`src/rtl/dcnn_pkg.sv`:
```
// ---------------------------------------------------------------------------
// dcnn_pkg
// Shared constants and types for the CNN datapath blocks.
//   DATA_WIDTH  width of one signed Q-format word
//   KSIZE       side of a convolution window
//   BLOCK_SIZE  words per window (KSIZE*KSIZE)
//   IDX_W       width of a word index inside a window
//   word_t      one signed word
//   block_t     one complete window of words
//   state_t     stream FSM states of dma_block_streamer
// ---------------------------------------------------------------------------
package dcnn_pkg;

    localparam int DATA_WIDTH = 16;
    localparam int KSIZE      = 5;
    localparam int BLOCK_SIZE = KSIZE * KSIZE;
    localparam int IDX_W      = 5;

    typedef logic signed [DATA_WIDTH-1:0] word_t;
    typedef word_t block_t [BLOCK_SIZE];

    typedef enum logic {
        IDLE,
        STREAM
    } state_t;

endpackage

```
`src/rtl/block_bank.sv`:
```
// ---------------------------------------------------------------------------
// block_bank
// One window-sized register bank: the whole window is written in a single
// cycle, words are read back one at a time by index, and a full flag tells
// the owner whether the bank currently holds an unconsumed window.
// Ports:
//   clk      clock, all logic on posedge
//   rst_n    asynchronous active-low reset (clears the full flag only)
//   wr_en    capture wr_data into the bank and mark it full
//   wr_data  flattened window, word i at [i*DATA_WIDTH +: DATA_WIDTH]
//   clr      window consumed, mark the bank empty
//   rd_idx   index of the word presented on rd_data
//   rd_data  stored word at rd_idx
//   full     bank holds a window that has not been fully streamed
// ---------------------------------------------------------------------------
module block_bank
    import dcnn_pkg::*;
#(
    parameter int DATA_WIDTH = dcnn_pkg::DATA_WIDTH,
    parameter int BLOCK_SIZE = dcnn_pkg::BLOCK_SIZE,
    parameter int IDX_W      = dcnn_pkg::IDX_W
) (
    input  logic                             clk,
    input  logic                             rst_n,
    input  logic                             wr_en,
    input  logic [DATA_WIDTH*BLOCK_SIZE-1:0] wr_data,
    input  logic                             clr,
    input  logic [IDX_W-1:0]                 rd_idx,
    output logic [DATA_WIDTH-1:0]            rd_data,
    output logic                             full
);

    logic [DATA_WIDTH-1:0] mem [BLOCK_SIZE];

    // Word storage carries no reset: stale contents are harmless because
    // nothing is read from a bank whose full flag is clear.
    always_ff @(posedge clk) begin
        if (wr_en) begin
            for (int i = 0; i < BLOCK_SIZE; i++) begin
                mem[i] <= wr_data[i*DATA_WIDTH +: DATA_WIDTH];
            end
        end
    end

    // The owner never writes a full bank nor clears an empty one, so the
    // priority between wr_en and clr never matters in practice.
    always_ff @(posedge clk or negedge rst_n) begin
        if (!rst_n) begin
            full <= 1'b0;
        end else if (wr_en) begin
            full <= 1'b1;
        end else if (clr) begin
            full <= 1'b0;
        end
    end

    assign rd_data = mem[rd_idx];

endmodule

```
`src/rtl/dma_block_streamer.sv`:
```
// ---------------------------------------------------------------------------
// dma_block_streamer
// Captures parallel KSIZE x KSIZE windows from the DMA into two ping-pong
// banks and streams them word by word to the convolution PE over a
// valid/ready handshake. One bank can fill while the other drains.
//
// Build option: STREAMER_TRANSPOSE_EN
//   defined   - words leave in column-major order; out_index still reports
//               the row-major position of each word inside its window
//   undefined - words leave in row-major order (out_index = sequence number)
//
// Ports:
//   clk        clock, all logic on posedge
//   rst_n      asynchronous active-low reset
//   blk_valid  DMA window present on blk_data
//   blk_ready  a bank is free; window accepted on blk_valid & blk_ready
//   blk_data   flattened window, word i at [i*DATA_WIDTH +: DATA_WIDTH]
//   out_valid  out_data holds a valid word
//   out_ready  PE accepts the word on out_valid & out_ready
//   out_data   signed word, forwarded bit-exact
//   out_index  row-major position of out_data inside its window
//   out_last   final word of a window
// ---------------------------------------------------------------------------
module dma_block_streamer
    import dcnn_pkg::*;
#(
    parameter  int DATA_WIDTH = dcnn_pkg::DATA_WIDTH,
    parameter  int KSIZE      = dcnn_pkg::KSIZE,
    parameter  int IDX_W      = dcnn_pkg::IDX_W,
    localparam int BLOCK_SIZE = KSIZE * KSIZE
) (
    input  logic                             clk,
    input  logic                             rst_n,
    input  logic                             blk_valid,
    output logic                             blk_ready,
    input  logic [DATA_WIDTH*BLOCK_SIZE-1:0] blk_data,
    output logic                             out_valid,
    input  logic                             out_ready,
    output logic signed [DATA_WIDTH-1:0]     out_data,
    output logic [IDX_W-1:0]                 out_index,
    output logic                             out_last
);

    localparam logic [IDX_W-1:0] LAST_SEQ = IDX_W'(BLOCK_SIZE - 1);

    state_t                  state;
    state_t                  next_state;
    logic [IDX_W-1:0]        seq;
    logic [IDX_W-1:0]        next_seq;
    logic                    rd_bank;
    logic                    next_rd_bank;
    logic                    wr_bank;
    logic [1:0]              full;
    logic                    load;
    logic                    blk_done;
    logic [IDX_W-1:0]        rd_idx;
    logic [DATA_WIDTH-1:0]   rd_data0;
    logic [DATA_WIDTH-1:0]   rd_data1;

    // Maps the emission sequence number to the source word position.
    function automatic logic [IDX_W-1:0] src_of(input logic [IDX_W-1:0] s);
`ifdef STREAMER_TRANSPOSE_EN
        int v;
        v = int'(s);
        return IDX_W'((v % KSIZE) * KSIZE + v / KSIZE);
`else
        return s;
`endif
    endfunction

    // Ready looks only at registered flags, never at out_ready, so the DMA
    // side has no combinational path from the PE side.
    assign blk_ready = ~full[wr_bank];
    assign load      = blk_valid & blk_ready;
    assign rd_idx    = src_of(seq);

    block_bank #(
        .DATA_WIDTH (DATA_WIDTH),
        .BLOCK_SIZE (BLOCK_SIZE),
        .IDX_W      (IDX_W)
    ) bank0 (
        .clk     (clk),
        .rst_n   (rst_n),
        .wr_en   (load & ~wr_bank),
        .wr_data (blk_data),
        .clr     (blk_done & ~rd_bank),
        .rd_idx  (rd_idx),
        .rd_data (rd_data0),
        .full    (full[0])
    );

    block_bank #(
        .DATA_WIDTH (DATA_WIDTH),
        .BLOCK_SIZE (BLOCK_SIZE),
        .IDX_W      (IDX_W)
    ) bank1 (
        .clk     (clk),
        .rst_n   (rst_n),
        .wr_en   (load & wr_bank),
        .wr_data (blk_data),
        .clr     (blk_done & rd_bank),
        .rd_idx  (rd_idx),
        .rd_data (rd_data1),
        .full    (full[1])
    );

    always_ff @(posedge clk or negedge rst_n) begin
        if (!rst_n) begin
            wr_bank <= 1'b0;
        end else if (load) begin
            wr_bank <= ~wr_bank;
        end
    end

    always_ff @(posedge clk or negedge rst_n) begin
        if (!rst_n) begin
            state   <= IDLE;
            seq     <= '0;
            rd_bank <= 1'b0;
        end else begin
            state   <= next_state;
            seq     <= next_seq;
            rd_bank <= next_rd_bank;
        end
    end

    // On the last handshake of a window we jump straight into the other
    // bank when it is already full, so consecutive windows leave gap-free.
    always_comb begin
        next_state   = state;
        next_seq     = seq;
        next_rd_bank = rd_bank;
        blk_done     = 1'b0;
        out_valid    = 1'b0;
        out_last     = 1'b0;
        out_index    = '0;
        out_data     = '0;
        case (state)
            IDLE: begin
                if (full[rd_bank]) begin
                    next_state = STREAM;
                    next_seq   = '0;
                end
            end
            STREAM: begin
                out_valid = 1'b1;
                out_index = rd_idx;
                out_data  = rd_bank ? rd_data1 : rd_data0;
                out_last  = (seq == LAST_SEQ);
                if (out_ready) begin
                    if (seq == LAST_SEQ) begin
                        blk_done     = 1'b1;
                        next_seq     = '0;
                        next_rd_bank = ~rd_bank;
                        next_state   = full[~rd_bank] ? STREAM : IDLE;
                    end else begin
                        next_seq = seq + 1'b1;
                    end
                end
            end
            default: begin
                next_state = IDLE;
            end
        endcase
    end

endmodule

```
`config.mk`:
```
export PLATFORM = ihp-sg13g2
export DESIGN_NAME = dma_block_streamer
export DESIGN_NICKNAME = d
export VERILOG_FILES = /design/src/rtl/dcnn_pkg.sv /design/src/rtl/block_bank.sv /design/src/rtl/dma_block_streamer.sv
export SDC_FILE = /design/constraint.sdc
export NUM_CORES = 1
export LEC_CHECK = 0
export BUFFER_PORTS_ARGS = -buffer_cell sg13g2_buf_1
export CAP_MARGIN = 20
export CELL_PAD_IN_SITES_DETAIL_PLACEMENT = 1
export CELL_PAD_IN_SITES_GLOBAL_PLACEMENT = 1
export CORE_MARGIN = 35
export CORE_UTILIZATION = 30
export DETAILED_ROUTE_END_ITERATION = 6
export MAX_ROUTING_LAYER = Metal4
export PLACE_DENSITY_LB_ADDON = 0.1
export SYNTH_ARGS = -nofsm -noshare
export SYNTH_HDL_FRONTEND = slang
export SYNTH_HIERARCHICAL = 1
export SYNTH_SLANG_ARGS = --single-unit
```
`constraint.sdc`:
```
create_clock -name clk -period 1.55 [get_ports clk]
set_input_delay 0.0775 -clock clk [delete_from_list [all_inputs] [get_ports clk]]
set_output_delay 0.0775 -clock clk [all_outputs]
set_load 0.005 [all_outputs]
```
### Word level (Yosys, flattened, before mapping)

Memory sizes are Yosys's and may differ from the RTL's.
Index checks and enable logic that the tools add are counted.
W data, S select, Z words.

* flip-flop bits (word level): 10
* bits in writable memories: 800
* output and inout bits: 24
* word-level logic and storage cells: 59
* memories kept: 2

Memory list
* bank0.mem: words 25, width 16, read ports 1, clocked after Yosys merged registers in 0, write ports 25, line block_bank.sv:33 `logic [DATA_WIDTH-1:0] mem [BLOCK_SIZE];`
* bank1.mem: words 25, width 16, read ports 1, clocked after Yosys merged registers in 0, write ports 25, line block_bank.sv:33

* add/subtract/negate cells: 1
* $lt $le $gt $ge: 3
* eq/ne operators: 3
* mux-type cells: 31
* bitwise gates (word level): 9
* reductions and logical operators: 4

Operators by type and width (count)
* $mux W16: 2
* $mux W1: 23
* $mux W5: 4
* $pmux W5 S2: 1
* $lt A1 B2 Y1 const B: 3
* $add A5 B1 Y5 const B: 1
* $and A1 B1 Y1: 5
* $eq A5 B5 Y1 const B: 1
* $ne A2 B2 Y1 const B: 2
* $not A1 Y1: 4
* $reduce_bool A2 Y1: 2
* $reduce_and A3 Y1: 1
* $pmux W1 S2: 1
* $reduce_and A2 Y1: 1

### Logic depth before layout (Yosys ltp)

Gate-level depths: netlist (run 1).

* depth after elaboration: 7
* depth in mapped cells: 11
* depth with buffers taken out: 7

### Modules after synthesis

The synthesis (run 1) kept the hierarchy.

By module, submodules not included
* block_bank (bank0): instances 1, cells an instance 1338, area each 34722.1 um^2, sequential area each 19644.5 um^2
* block_bank (bank1): instances 1, cells an instance 1228, area each 33870.5 um^2, sequential area each 19644.5 um^2
* dma_block_streamer: instances 1, cells an instance 120, area each 1440.6 um^2, sequential area each 391.9 um^2

### Worst setup path after synthesis (run 1)

No wires, ideal clock.

* kind: register to output
* start: register seq[0] (netlist: rd_idx[0])
* end: output port out_data[10]
* data arrival time: 1193 ps
* data required time: 1472 ps
* setup slack: 279 ps
* cell stages (with the launch flop): 11
* path buffers: 3
* path through: dfrbpq_1 > buf_16 > nor2b_2 > buf_8 > buf_8 > nand3b_1 > nand3_1 > o21ai_1 > a221oi_1 > nand2b_1 > a21oi_1

* word-level cells in the longest chain between the ends: 3

Ends and longest elaborated chain
* start, declared: line dma_block_streamer.sv:48 `logic [IDX_W-1:0] seq;`
* start signal, assigned: line dma_block_streamer.sv:122 `seq <= next_seq;`
* $mem_v2 Z25 W16
* via rd_data0[10]: line dma_block_streamer.sv:57 `logic [DATA_WIDTH-1:0] rd_data0;`
* $mux W16: line dma_block_streamer.sv:148 `out_data = rd_bank ? rd_data1 : rd_data0;`
* $mux W16: line dma_block_streamer.sv:138 `case (state)`
* end, declared: line dma_block_streamer.sv:39 `output logic signed [DATA_WIDTH-1:0] out_data,`

The timed path passes the listed nets, and every way through them passes these cells.

### Final worst setup path (run 1)

* start: register seq[1] (netlist: rd_idx[1])
* end: output port out_data[1]

The elaborated chain is that of the path after synthesis.

==> reports/qor.yml, run 1 <==
status: "finished, violations left"
violations: "max-fanout violations, negative setup slack"
synth_top_cell_area_share: 0.567
synth_ff_type: "dfrbpq_1"
max_freq_ghz: 0.459
core_area_um2: 232000
ant_nets: 0
drive_gt1_frac: 0.124
wl_per_cell_um: 43.0
syn_inst: 2686
hold_viol: 0
rsz0062_at_grt: "yes"
cp-start-kind: "register"
die_area_um2: 306000
track_usage: 0.118
synth_warnings: 19
cp_max_fo: 6
drt_pass1_iterations: 4
grt-ovfl-total: 0
crit_path_end_kind: "primary output"
cts_tree: "done"
drv_fanout: 1
irDropWorstVdd_mv: 12.3
synth.area.top_cells: "dfrbpq_1, mux2_1, mux4_1, buf_8, nand3_1"
drtIter0Drc: 961
critical_path_class: "register to primary output"
hpwl_um: 171000
area_delta_synth_final_pct: 38.5
yosysMostFrequentCell: "mux2_1"
io_pins: 428
tightest_slew_ns: 0.444
slew-limit-headroom: 0.823
clock_sinks: 810
insertion_delay_ns: 0.38
synth.distinct_cells: 39
min_period_ns: 2.18
root_buffer: "buf_16"
setup_viol: 16
maxSlewViolCount: 0
fin_crit_sh: 1.41
grt_use_metal2: 0.193
grt_pass1_vias: 30605
die_h_um: 553
ys_seq_area_frac: 0.567
cap_violations: 0
io_buffers: 427
synth_area_per_cell_um2: 26.1
placed_cells: 4213
crit_arrival_ns: 2.10
power.leakage_nw: 8910
final_nets: 5191
cts_buffers: 119
start_util: 0.302
place_congestion: 0.659
power.density_nw_per_um2: 1020
synthesis.area_um2: 70000
avgViaCountPerCell: 5.49
antenna_found_initial: 10
drc_errors: 0
grt.busiest_layer: "Metal2"
grt_pass1_wl_um: 281000
grt_max_degree: 17
final_util: 0.418
tapCellCount: 0
vias: 26345
metal3_usage: 0.152
clock_skew_ns: 0.0129
hold_class: "input port to register"
rows: 127
grt_util_metal4: 0.000121
synth_seq_cells: 810
cts_max_level: 4
chipWidth_um: 553
totalWireLength_um: 207000
finalWorstSetupSlack_ns: -0.630
clock_path_buffers: 3
required_ns: 1.47
fin_cells: 4802
clk_pin_slew_ns: 0.03
synth_commonest_cells: "mux2_1, dfrbpq_1, mux4_1"
synth_area_leader_cell: "dfrbpq_1"
-- power by group --
group	total [mW]	internal [mW]	switching (mW)
clock network	18.8	12.2	6.66
registers	46.2	42.4	3.79
logic	33.5	19.5	13.9
total	98.5	74.1	24.4
-- state kept, by name, summed over array words and instances (netlist names) --
name	count
rd_idx	5
rd_bank	1
bank1/mem	400
bank0/mem	400
state	1
bank1/full	1
bank0/full	1
wr_bank	1
-- repair_timing --
| action | CTS | global route |
|---|---|---|
| resized for setup | 142 | 52 |
| pin swaps | 67 | 57 |
| endpoints found under the hold margin | 806 | 0 |
| endpoints found under the setup margin | 18 | 26 |
| hold buffers | 404 | 0 |
| setup buffers | 53 | 17 |
-- path summary, 6_finish.rpt --
path / start / end / slack (ns) / cells past startpoint
max: rd_idx[1]$_DFFE_PN0P_ / out_data[1] / -0.63 / 12
max reg2reg: rd_idx[0]$_DFFE_PN0P_ / state$_DFF_PN0_ / 0.03 / 14
min reg2reg: bank0/mem[24][1]$_DFFE_PP_ / bank0/mem[24][1]$_DFFE_PP_ / 0.31 / 2
min: blk_data[260] / bank1/mem[16][4]$_DFFE_PP_ / 0.27 / 3
min in group asynchronous: rst_n / rd_idx[1]$_DFFE_PN0P_ / 0.39 / 2
max in group asynchronous: rst_n / bank0/full$_DFFE_PN0P_ / 0.88 / 3
-- cell families (layout without fill, tap and decap cells) --
logic type,after synthesis,after routing,synth area share
AOI/OAI and AO/OA,153,153,0.0229
xor gates and xnor gates,3,3,0.000622
buffers and inverters,256,1568,0.0473
DFF,810,810,0.567
muxes,1053,1053,0.307
other,2,806,0.000207
and+or+nand+nor,409,409,0.0556
-- metal layers --
layer   wire [µm]  part of all wire
Metal3     101000              0.49
Metal4       1180            0.0057
Metal2     104000              0.50
Metal5          0                 0
-- through the flow --
stage | worst slack [ns] | cell area [µm²] | power, mW | TNS (ns) | hold slack, ns
2_1_floorplan | 0.279 | 75800 | 63.7 | 0 | 0.175
3_3_place_gp | -0.523 | 82800 | 77.6 | -5.58 | 0.265
3_5_place_dp | -0.521 | 82800 | 77.7 | -5.70 | 0.274
4_1_cts | -0.775 | 96600 | 99.2 | -11.29 | 0.145
5_1_grt | -0.868 | 97000 | 103 | -12.71 | 0.132
6_report | -0.630 | 97000 | 98.5 | -8.58 | 0.270
-- layout make-up --
cell class,instances,area [µm²]
Timing Repair Buffer,1387,18000
Inverter,51,281
Clock buffer,130,5900
Sequential cell,810,39700
Antenna cell,6,32.7
Tie cell,800,5810
Fill cell,14569,135000
Multi-Input combinational cell,1618,27300
-- worst max-delay path, stage by stage (launching register included) --
cell,delay [ns]
dfrbpq_2,0.22
buf_8,0.10
buf_16,0.07
buf_16,0.07
mux2_1,0.16
nand2b_1,0.09
nand4_1,0.39
buf_4,0.19
o21ai_1,0.09
a221oi_1,0.09
nand2b_1,0.07
a21oi_2,0.09
buf_2,0.10
-- cells in the final DEF (no fill, tap or decap), types with 5 or more instances in the layout --
master         count
nor2b_1            9
nand2_2            7
nand2_1           66
dfrbpq_1         807
a22oi_1           22
inv_1             49
mux2_2            16
buf_2            121
buf_4             92
and2_1             6
mux4_1           119
nor4_2            11
nor2_2             6
nor2b_2            6
nor2_1            52
nor3_1             5
a21oi_2           22
a21oi_1           28
buf_16           160
nand2b_1          48
nand3_1           99
nand4_1           17
antennanp          6
dlygate4sd3_1    404
mux2_1           918
a221oi_1          28
buf_8            140
nand3b_1          55
tiehi            800
nor4_1             6
o21ai_1           49
buf_1            600
(Power assumes the default switching activity.)
==> inputs of run 2 (changes only) <==
--- a/config.mk
+++ b/config.mk
@@ -7,13 +7,11 @@
 export LEC_CHECK = 0
 export BUFFER_PORTS_ARGS = -buffer_cell sg13g2_buf_1
 export CAP_MARGIN = 20
-export CELL_PAD_IN_SITES_DETAIL_PLACEMENT = 1
-export CELL_PAD_IN_SITES_GLOBAL_PLACEMENT = 1
 export CORE_MARGIN = 35
-export CORE_UTILIZATION = 30
+export CORE_UTILIZATION = 59
 export DETAILED_ROUTE_END_ITERATION = 6
 export MAX_ROUTING_LAYER = Metal4
-export PLACE_DENSITY_LB_ADDON = 0.1
+export PLACE_DENSITY = 0.83
 export SYNTH_ARGS = -nofsm -noshare
 export SYNTH_HDL_FRONTEND = slang
 export SYNTH_HIERARCHICAL = 1
==> constraint.sdc (replaced) <==
create_clock -name clk -period 1.55 [get_ports clk]
set_input_delay 0.155 -clock clk [delete_from_list [all_inputs] [get_ports clk]]
set_output_delay 0.155 -clock clk [all_outputs]
set_load 0.005 [all_outputs]
==> reports/qor.yml, run 2 (synthesis gave the netlist of run 1 again) <==
drtIter0Drc: 2451
vias: 30130
p_comb_frac: 0.330
die_area_um2: 172000
cts_max_level: 4
cp_max_fo: 5
final_common_cell: "mux2_1"
place_congestion: 0.726
drv_fanout: 1
final_nets: 5150
antenna_found_initial: 5
clock_path_buffers: 3
maxSlewViolCount: 0
critical_path_class: "register to primary output"
layout_common_cells: "mux2_1, dfrbpq_1, tiehi"
chipWidth_um: 415
tapCellCount: 0
fin_cells: 4760
min_period_ns: 2.22
clock_sinks: 810
holdWs_ns: 0.0595
crit_path_end_kind: "primary output"
drive_gt1_frac: 0.110
required_ns: 1.39
rows: 90
track_usage: 0.199
crit_arrival_ns: 2.07
slew-limit-headroom: 0.874
cts_tree: "done"
drt_pass1_iterations: 5
start_util: 0.598
clock_skew_ns: 0.0196
power.density_nw_per_um2: 1020
p_total_mw: 98.0
fin_crit_sh: 1.43
insertion_delay_ns: 0.37
n_fill_cell: 3514
status: "finished, violations left"
clk_pin_slew_ns: 0.02
drc_errors: 0
grt_max_degree: 17
setup_viol: 16
core_area_um2: 117000
post-place-ws_ns: -0.468
p_sw_mw: 25.1
cts_buffers: 119
totalWireLength_um: 200000
ant_nets: 0
seqPwrFrac: 0.479
die_h_um: 415
avgViaCountPerCell: 6.33
cap_violations: 0
power.leakage_nw: 2330
p_int_mw: 72.8
clockPowerShare: 0.191
hold_class: "input port to register"
wl_per_cell_um: 42.1
io_buffers: 427
cp-start-kind: "register"
grt_pass1_vias: 30829
finalWorstSetupSlack_ns: -0.672
rsz0062_at_grt: "yes"
area_delta_synth_final_pct: 36.7
irDropWorstVdd_mv: 52.1
violations: "max-fanout violations, negative setup slack"
grt_pass1_wl_um: 276000
root_buffer: "buf_16"
hold_viol: 0
hpwl_um: 140000
grt-ovfl-total: 0
io_pins: 428
switching_share: 0.257
tightest_slew_ns: 0.317
max_freq_ghz: 0.450
placed_cells: 4185
-- run 2: cell count changes in the layout (fill, tap and decap cells not counted), moves of 4 or more --
cell	before	now
buf_4	92	63
buf_1	600	631
buf_8	140	100
buf_2	121	126
dlygate4sd3_1	404	397
mux2_1	918	922
mux2_2	16	12
-- run 2: power by group through the flow --
stage	Sequential, mW	Combinational [mW]	Clock, mW
4_1_cts	46.3	30.0	18.3
6_report	46.9	32.3	18.8
3_3_place_gp	46.1	27.6	0
2_1_floorplan	44.8	19.0	0
5_1_grt	47.6	33.8	19.3
3_5_place_dp	46.4	28.0	0
-- run 2: stage by stage --
stage                      util  area, µm²  setup TNS [ns]
final                     0.818      95700           -8.56
after global routing      0.818      95700          -11.07
after CTS                 0.810      94900           -8.66
after detailed placement  0.698      81700           -3.91
after global placement    0.698      81700           -3.40
after floorplan               -      75800               0
-- run 2: critical path, stage by stage, from the launching register on --
cell      delay, ns
dfrbpq_2       0.25
buf_8          0.12
buf_16         0.07
nor2b_2        0.12
buf_2          0.12
buf_8          0.08
nand3_1        0.14
nand3_1        0.11
o21ai_1        0.09
a221oi_1       0.19
nand2_1        0.12
a21oi_2        0.18
buf_8          0.13
-- run 2: path summary, 6_finish.rpt --
| check | from | end | slack, ns | depth (start not counted) |
|---|---|---|---|---|
| min | blk_data[159] | bank1/mem[9][15]$_DFFE_PP_ | 0.06 | 2 |
| max reg2reg | bank1/full$_DFFE_PN0P_ | bank1/mem[15][15]$_DFFE_PP_ | 0.05 | 6 |
| min in group asynchronous | rst_n | state$_DFF_PN0_ | 0.47 | 2 |
| min reg2reg | bank0/mem[8][14]$_DFFE_PP_ | bank0/mem[8][14]$_DFFE_PP_ | 0.31 | 1 |
| max | rd_idx[1]$_DFFE_PN0P_ | out_data[10] | -0.67 | 12 |
| max in group asynchronous | rst_n | rd_idx[4]$_DFFE_PN0P_ | 0.75 | 3 |
-- run 2: per-layer routing --
layer	up-vias	wire length, µm	part of all wire	GRT usage
Metal3	1436	83000	0.41	0.218
Metal1	13962	-	-	-
Metal2	14732	105000	0.53	0.369
Metal4	0	12100	0.060	0.00785
Metal5	-	0	0	-
-- run 2: what timing repair did --
action	CTS	global route
hold endpoints to repair	788	1
pin swaps	59	80
resized for setup	108	82
setup buffers	27	36
setup endpoints to repair	17	20
hold buffers	396	1
-- run 2: cell type report --
type / instances / area, µm² / area share
repair buffers: 1346 / 16800 / 0.175
multi-input cells: 1618 / 27200 / 0.285
diodes: 5 / 27.2 / 0.000284
tie cells: 800 / 5810 / 0.0606
clock buffers: 130 / 5900 / 0.0616
inverters: 51 / 281 / 0.00294
flip-flops and latches: 810 / 39700 / 0.415
==> inputs of run 3 (changes only) <==
--- a/config.mk
+++ b/config.mk
@@ -12,6 +12,7 @@
 export DETAILED_ROUTE_END_ITERATION = 6
 export MAX_ROUTING_LAYER = Metal4
 export PLACE_DENSITY = 0.83
+export SLEW_MARGIN = 20
 export SYNTH_ARGS = -nofsm -noshare
 export SYNTH_HDL_FRONTEND = slang
 export SYNTH_HIERARCHICAL = 1
==> constraint.sdc (replaced) <==
create_clock -name clk -period 1.55 [get_ports clk]
set_input_delay 0.0775 -clock clk [delete_from_list [all_inputs] [get_ports clk]]
set_output_delay 0.0775 -clock clk [all_outputs]
set_load 0.005 [all_outputs]
==> reports/qor.yml, run 3 (synthesis gave the netlist of run 1 again) <==
wl_per_cell_um: 42.7
core_area_um2: 117000
p_total_mw: 97.5
fin_cells: 4747
fin_crit_sh: 1.39
critPathMaxStageDelay_ns: 0.20
drt_pass1_iterations: 5
hold_path_depth: 3
die_h_um: 415
finalWorstSetupSlack_ns: -0.610
r2r_setup_slack_ns: 0.04
grt_pass1_vias: 30567
io_buffers: 427
n_fill_cell: 3542
final_nets: 5138
grt-ovfl-total: 0
irDropWorstVdd_mv: 32.1
antenna_found_initial: 4
maxSlewViolCount: 0
drive_gt1_frac: 0.106
track_usage: 0.199
die_area_um2: 172000
required_ns: 1.47
totalWireLength_um: 202000
crit_top_cell: "buf_16"
power.leakage_nw: 2340
power.density_nw_per_um2: 1020
reg2regPathDepth: 6
cp-start-kind: "register"
tapCellCount: 0
slowest_stage: "dfrbpq_2"
multiInputGateArea_um2: 27200
placed_cells: 4164
io_pins: 428
vias: 30349
metal4WireLength_um: 13300
rsz0062_at_grt: "yes"
path_cells: "buf_8 > buf_16 > buf_16 > buf_16 > buf_16 > buf_1 > mux2_1 > nand2b_1 > nand4_1 > buf_4 > o21ai_1 > a221oi_1 > nand2b_1 > a21oi_2 > buf_2"
start_util: 0.598
cp_top_family: "buffers and inverters"
layout_common_cells: "mux2_1, dfrbpq_1, tiehi"
wl_metal3_um: 83500
max_freq_ghz: 0.463
drv_fanout: 1
clock_skew_ns: 0.0151
grt_pass1_wl_um: 276000
tightest_slew_ns: 0.344
violations: "max-fanout violations, negative setup slack"
chipWidth_um: 415
cp_num_buf_inv: 8
worstReg2RegStart: "bank0/full$_DFFE_PN0P_"
setup_viol: 16
hold_viol: 0
cts_max_level: 4
hold_class: "input port to register"
clock_path_buffers: 3
r2r_end: "bank0/mem[14][8]$_DFFE_PP_"
crit_arrival_ns: 2.08
avgViaCountPerCell: 6.39
regArea_um2: 39700
slew-limit-headroom: 0.863
status: "finished, violations left"
drc_errors: 0
clk_pin_slew_ns: 0.03
holdWs_ns: 0.115
area_delta_synth_final_pct: 36.2
final_common_cell: "mux2_1"
cp_max_fo: 7
hold_end: "rd_idx[0]$_DFFE_PN0P_"
crit_path_end_kind: "primary output"
root_buffer: "buf_16"
cts_tree: "done"
hpwl_um: 140000
grt_max_degree: 17
post-place-ws_ns: -0.448
worstHoldStart: "out_ready"
place_congestion: 0.721
drtIter0Drc: 2695
rows: 90
cts_buffers: 119
cap_violations: 0
metal2_length_um: 106000
clock_sinks: 810
critical_path_class: "register to primary output"
ant_nets: 0
insertion_delay_ns: 0.36
min_period_ns: 2.16
[run 3: report_power, final]
| group | switching (mW) | internal (mW) | total (mW) |
|---|---|---|---|
| clock | 6.64 | 12.2 | 18.8 |
| combinational | 14.0 | 17.7 | 31.7 |
| sequential | 4.52 | 42.4 | 47.0 |
[run 3: area by class of cell]
cell class | instances | area share
sequential | 810 | 0.416
multi-input combinational | 1618 | 0.286
timing repair buffer | 1334 | 0.173
clock buffer | 130 | 0.0618
tie | 800 | 0.0609
inverter | 51 | 0.00299
antenna | 4 | 0.000228
[run 3: what timing repair did]
item	4_1_cts	5_1_grt
hold endpoints to repair	803	0
setup endpoints to repair	62	61
setup buffers	31	25
hold buffers	402	0
gates resized for setup	109	79
cloned	0	0
pin swaps	57	64
[run 3: through the flow]
| stage | TNS [ns] | area [µm²] | utilization |
|---|---|---|---|
| 6_report | -8.01 | 95400 | 0.815 |
| 5_1_grt | -9.85 | 95400 | 0.815 |
| 4_1_cts | -8.07 | 94600 | 0.808 |
| 3_5_place_dp | -9.98 | 81100 | 0.693 |
| 3_3_place_gp | -2.68 | 81100 | 0.693 |
| 2_1_floorplan | 0 | 75800 | - |
[run 3: worst max-delay path by stage]
stage / start / to / cells past startpoint
floorplan: rd_idx[0]$_DFFE_PN0P_ / out_data[10] / 10
global placement: rd_idx[1]$_DFFE_PN0P_ / out_data[13] / 12
detailed placement: rd_idx[1]$_DFFE_PN0P_ / out_data[13] / 12
CTS: rd_idx[1]$_DFFE_PN0P_ / out_data[13] / 12
global route: rd_idx[1]$_DFFE_PN0P_ / out_data[15] / 15
finish: rd_idx[1]$_DFFE_PN0P_ / out_data[15] / 15
[run 3: tightest hold or removal path, delay by kind of cell]
| family | cells | cell delay [ns] |
|---|---|---|
| simple gates | 2 | 0.18 |
| buf+inv | 1 | 0.14 |
[run 3: per-layer routing]
metal | GRT usage | share of wire
Metal4 | 0.00845 | 0.066
Metal5 | - | 0
Metal3 | 0.216 | 0.41
Metal2 | 0.370 | 0.52
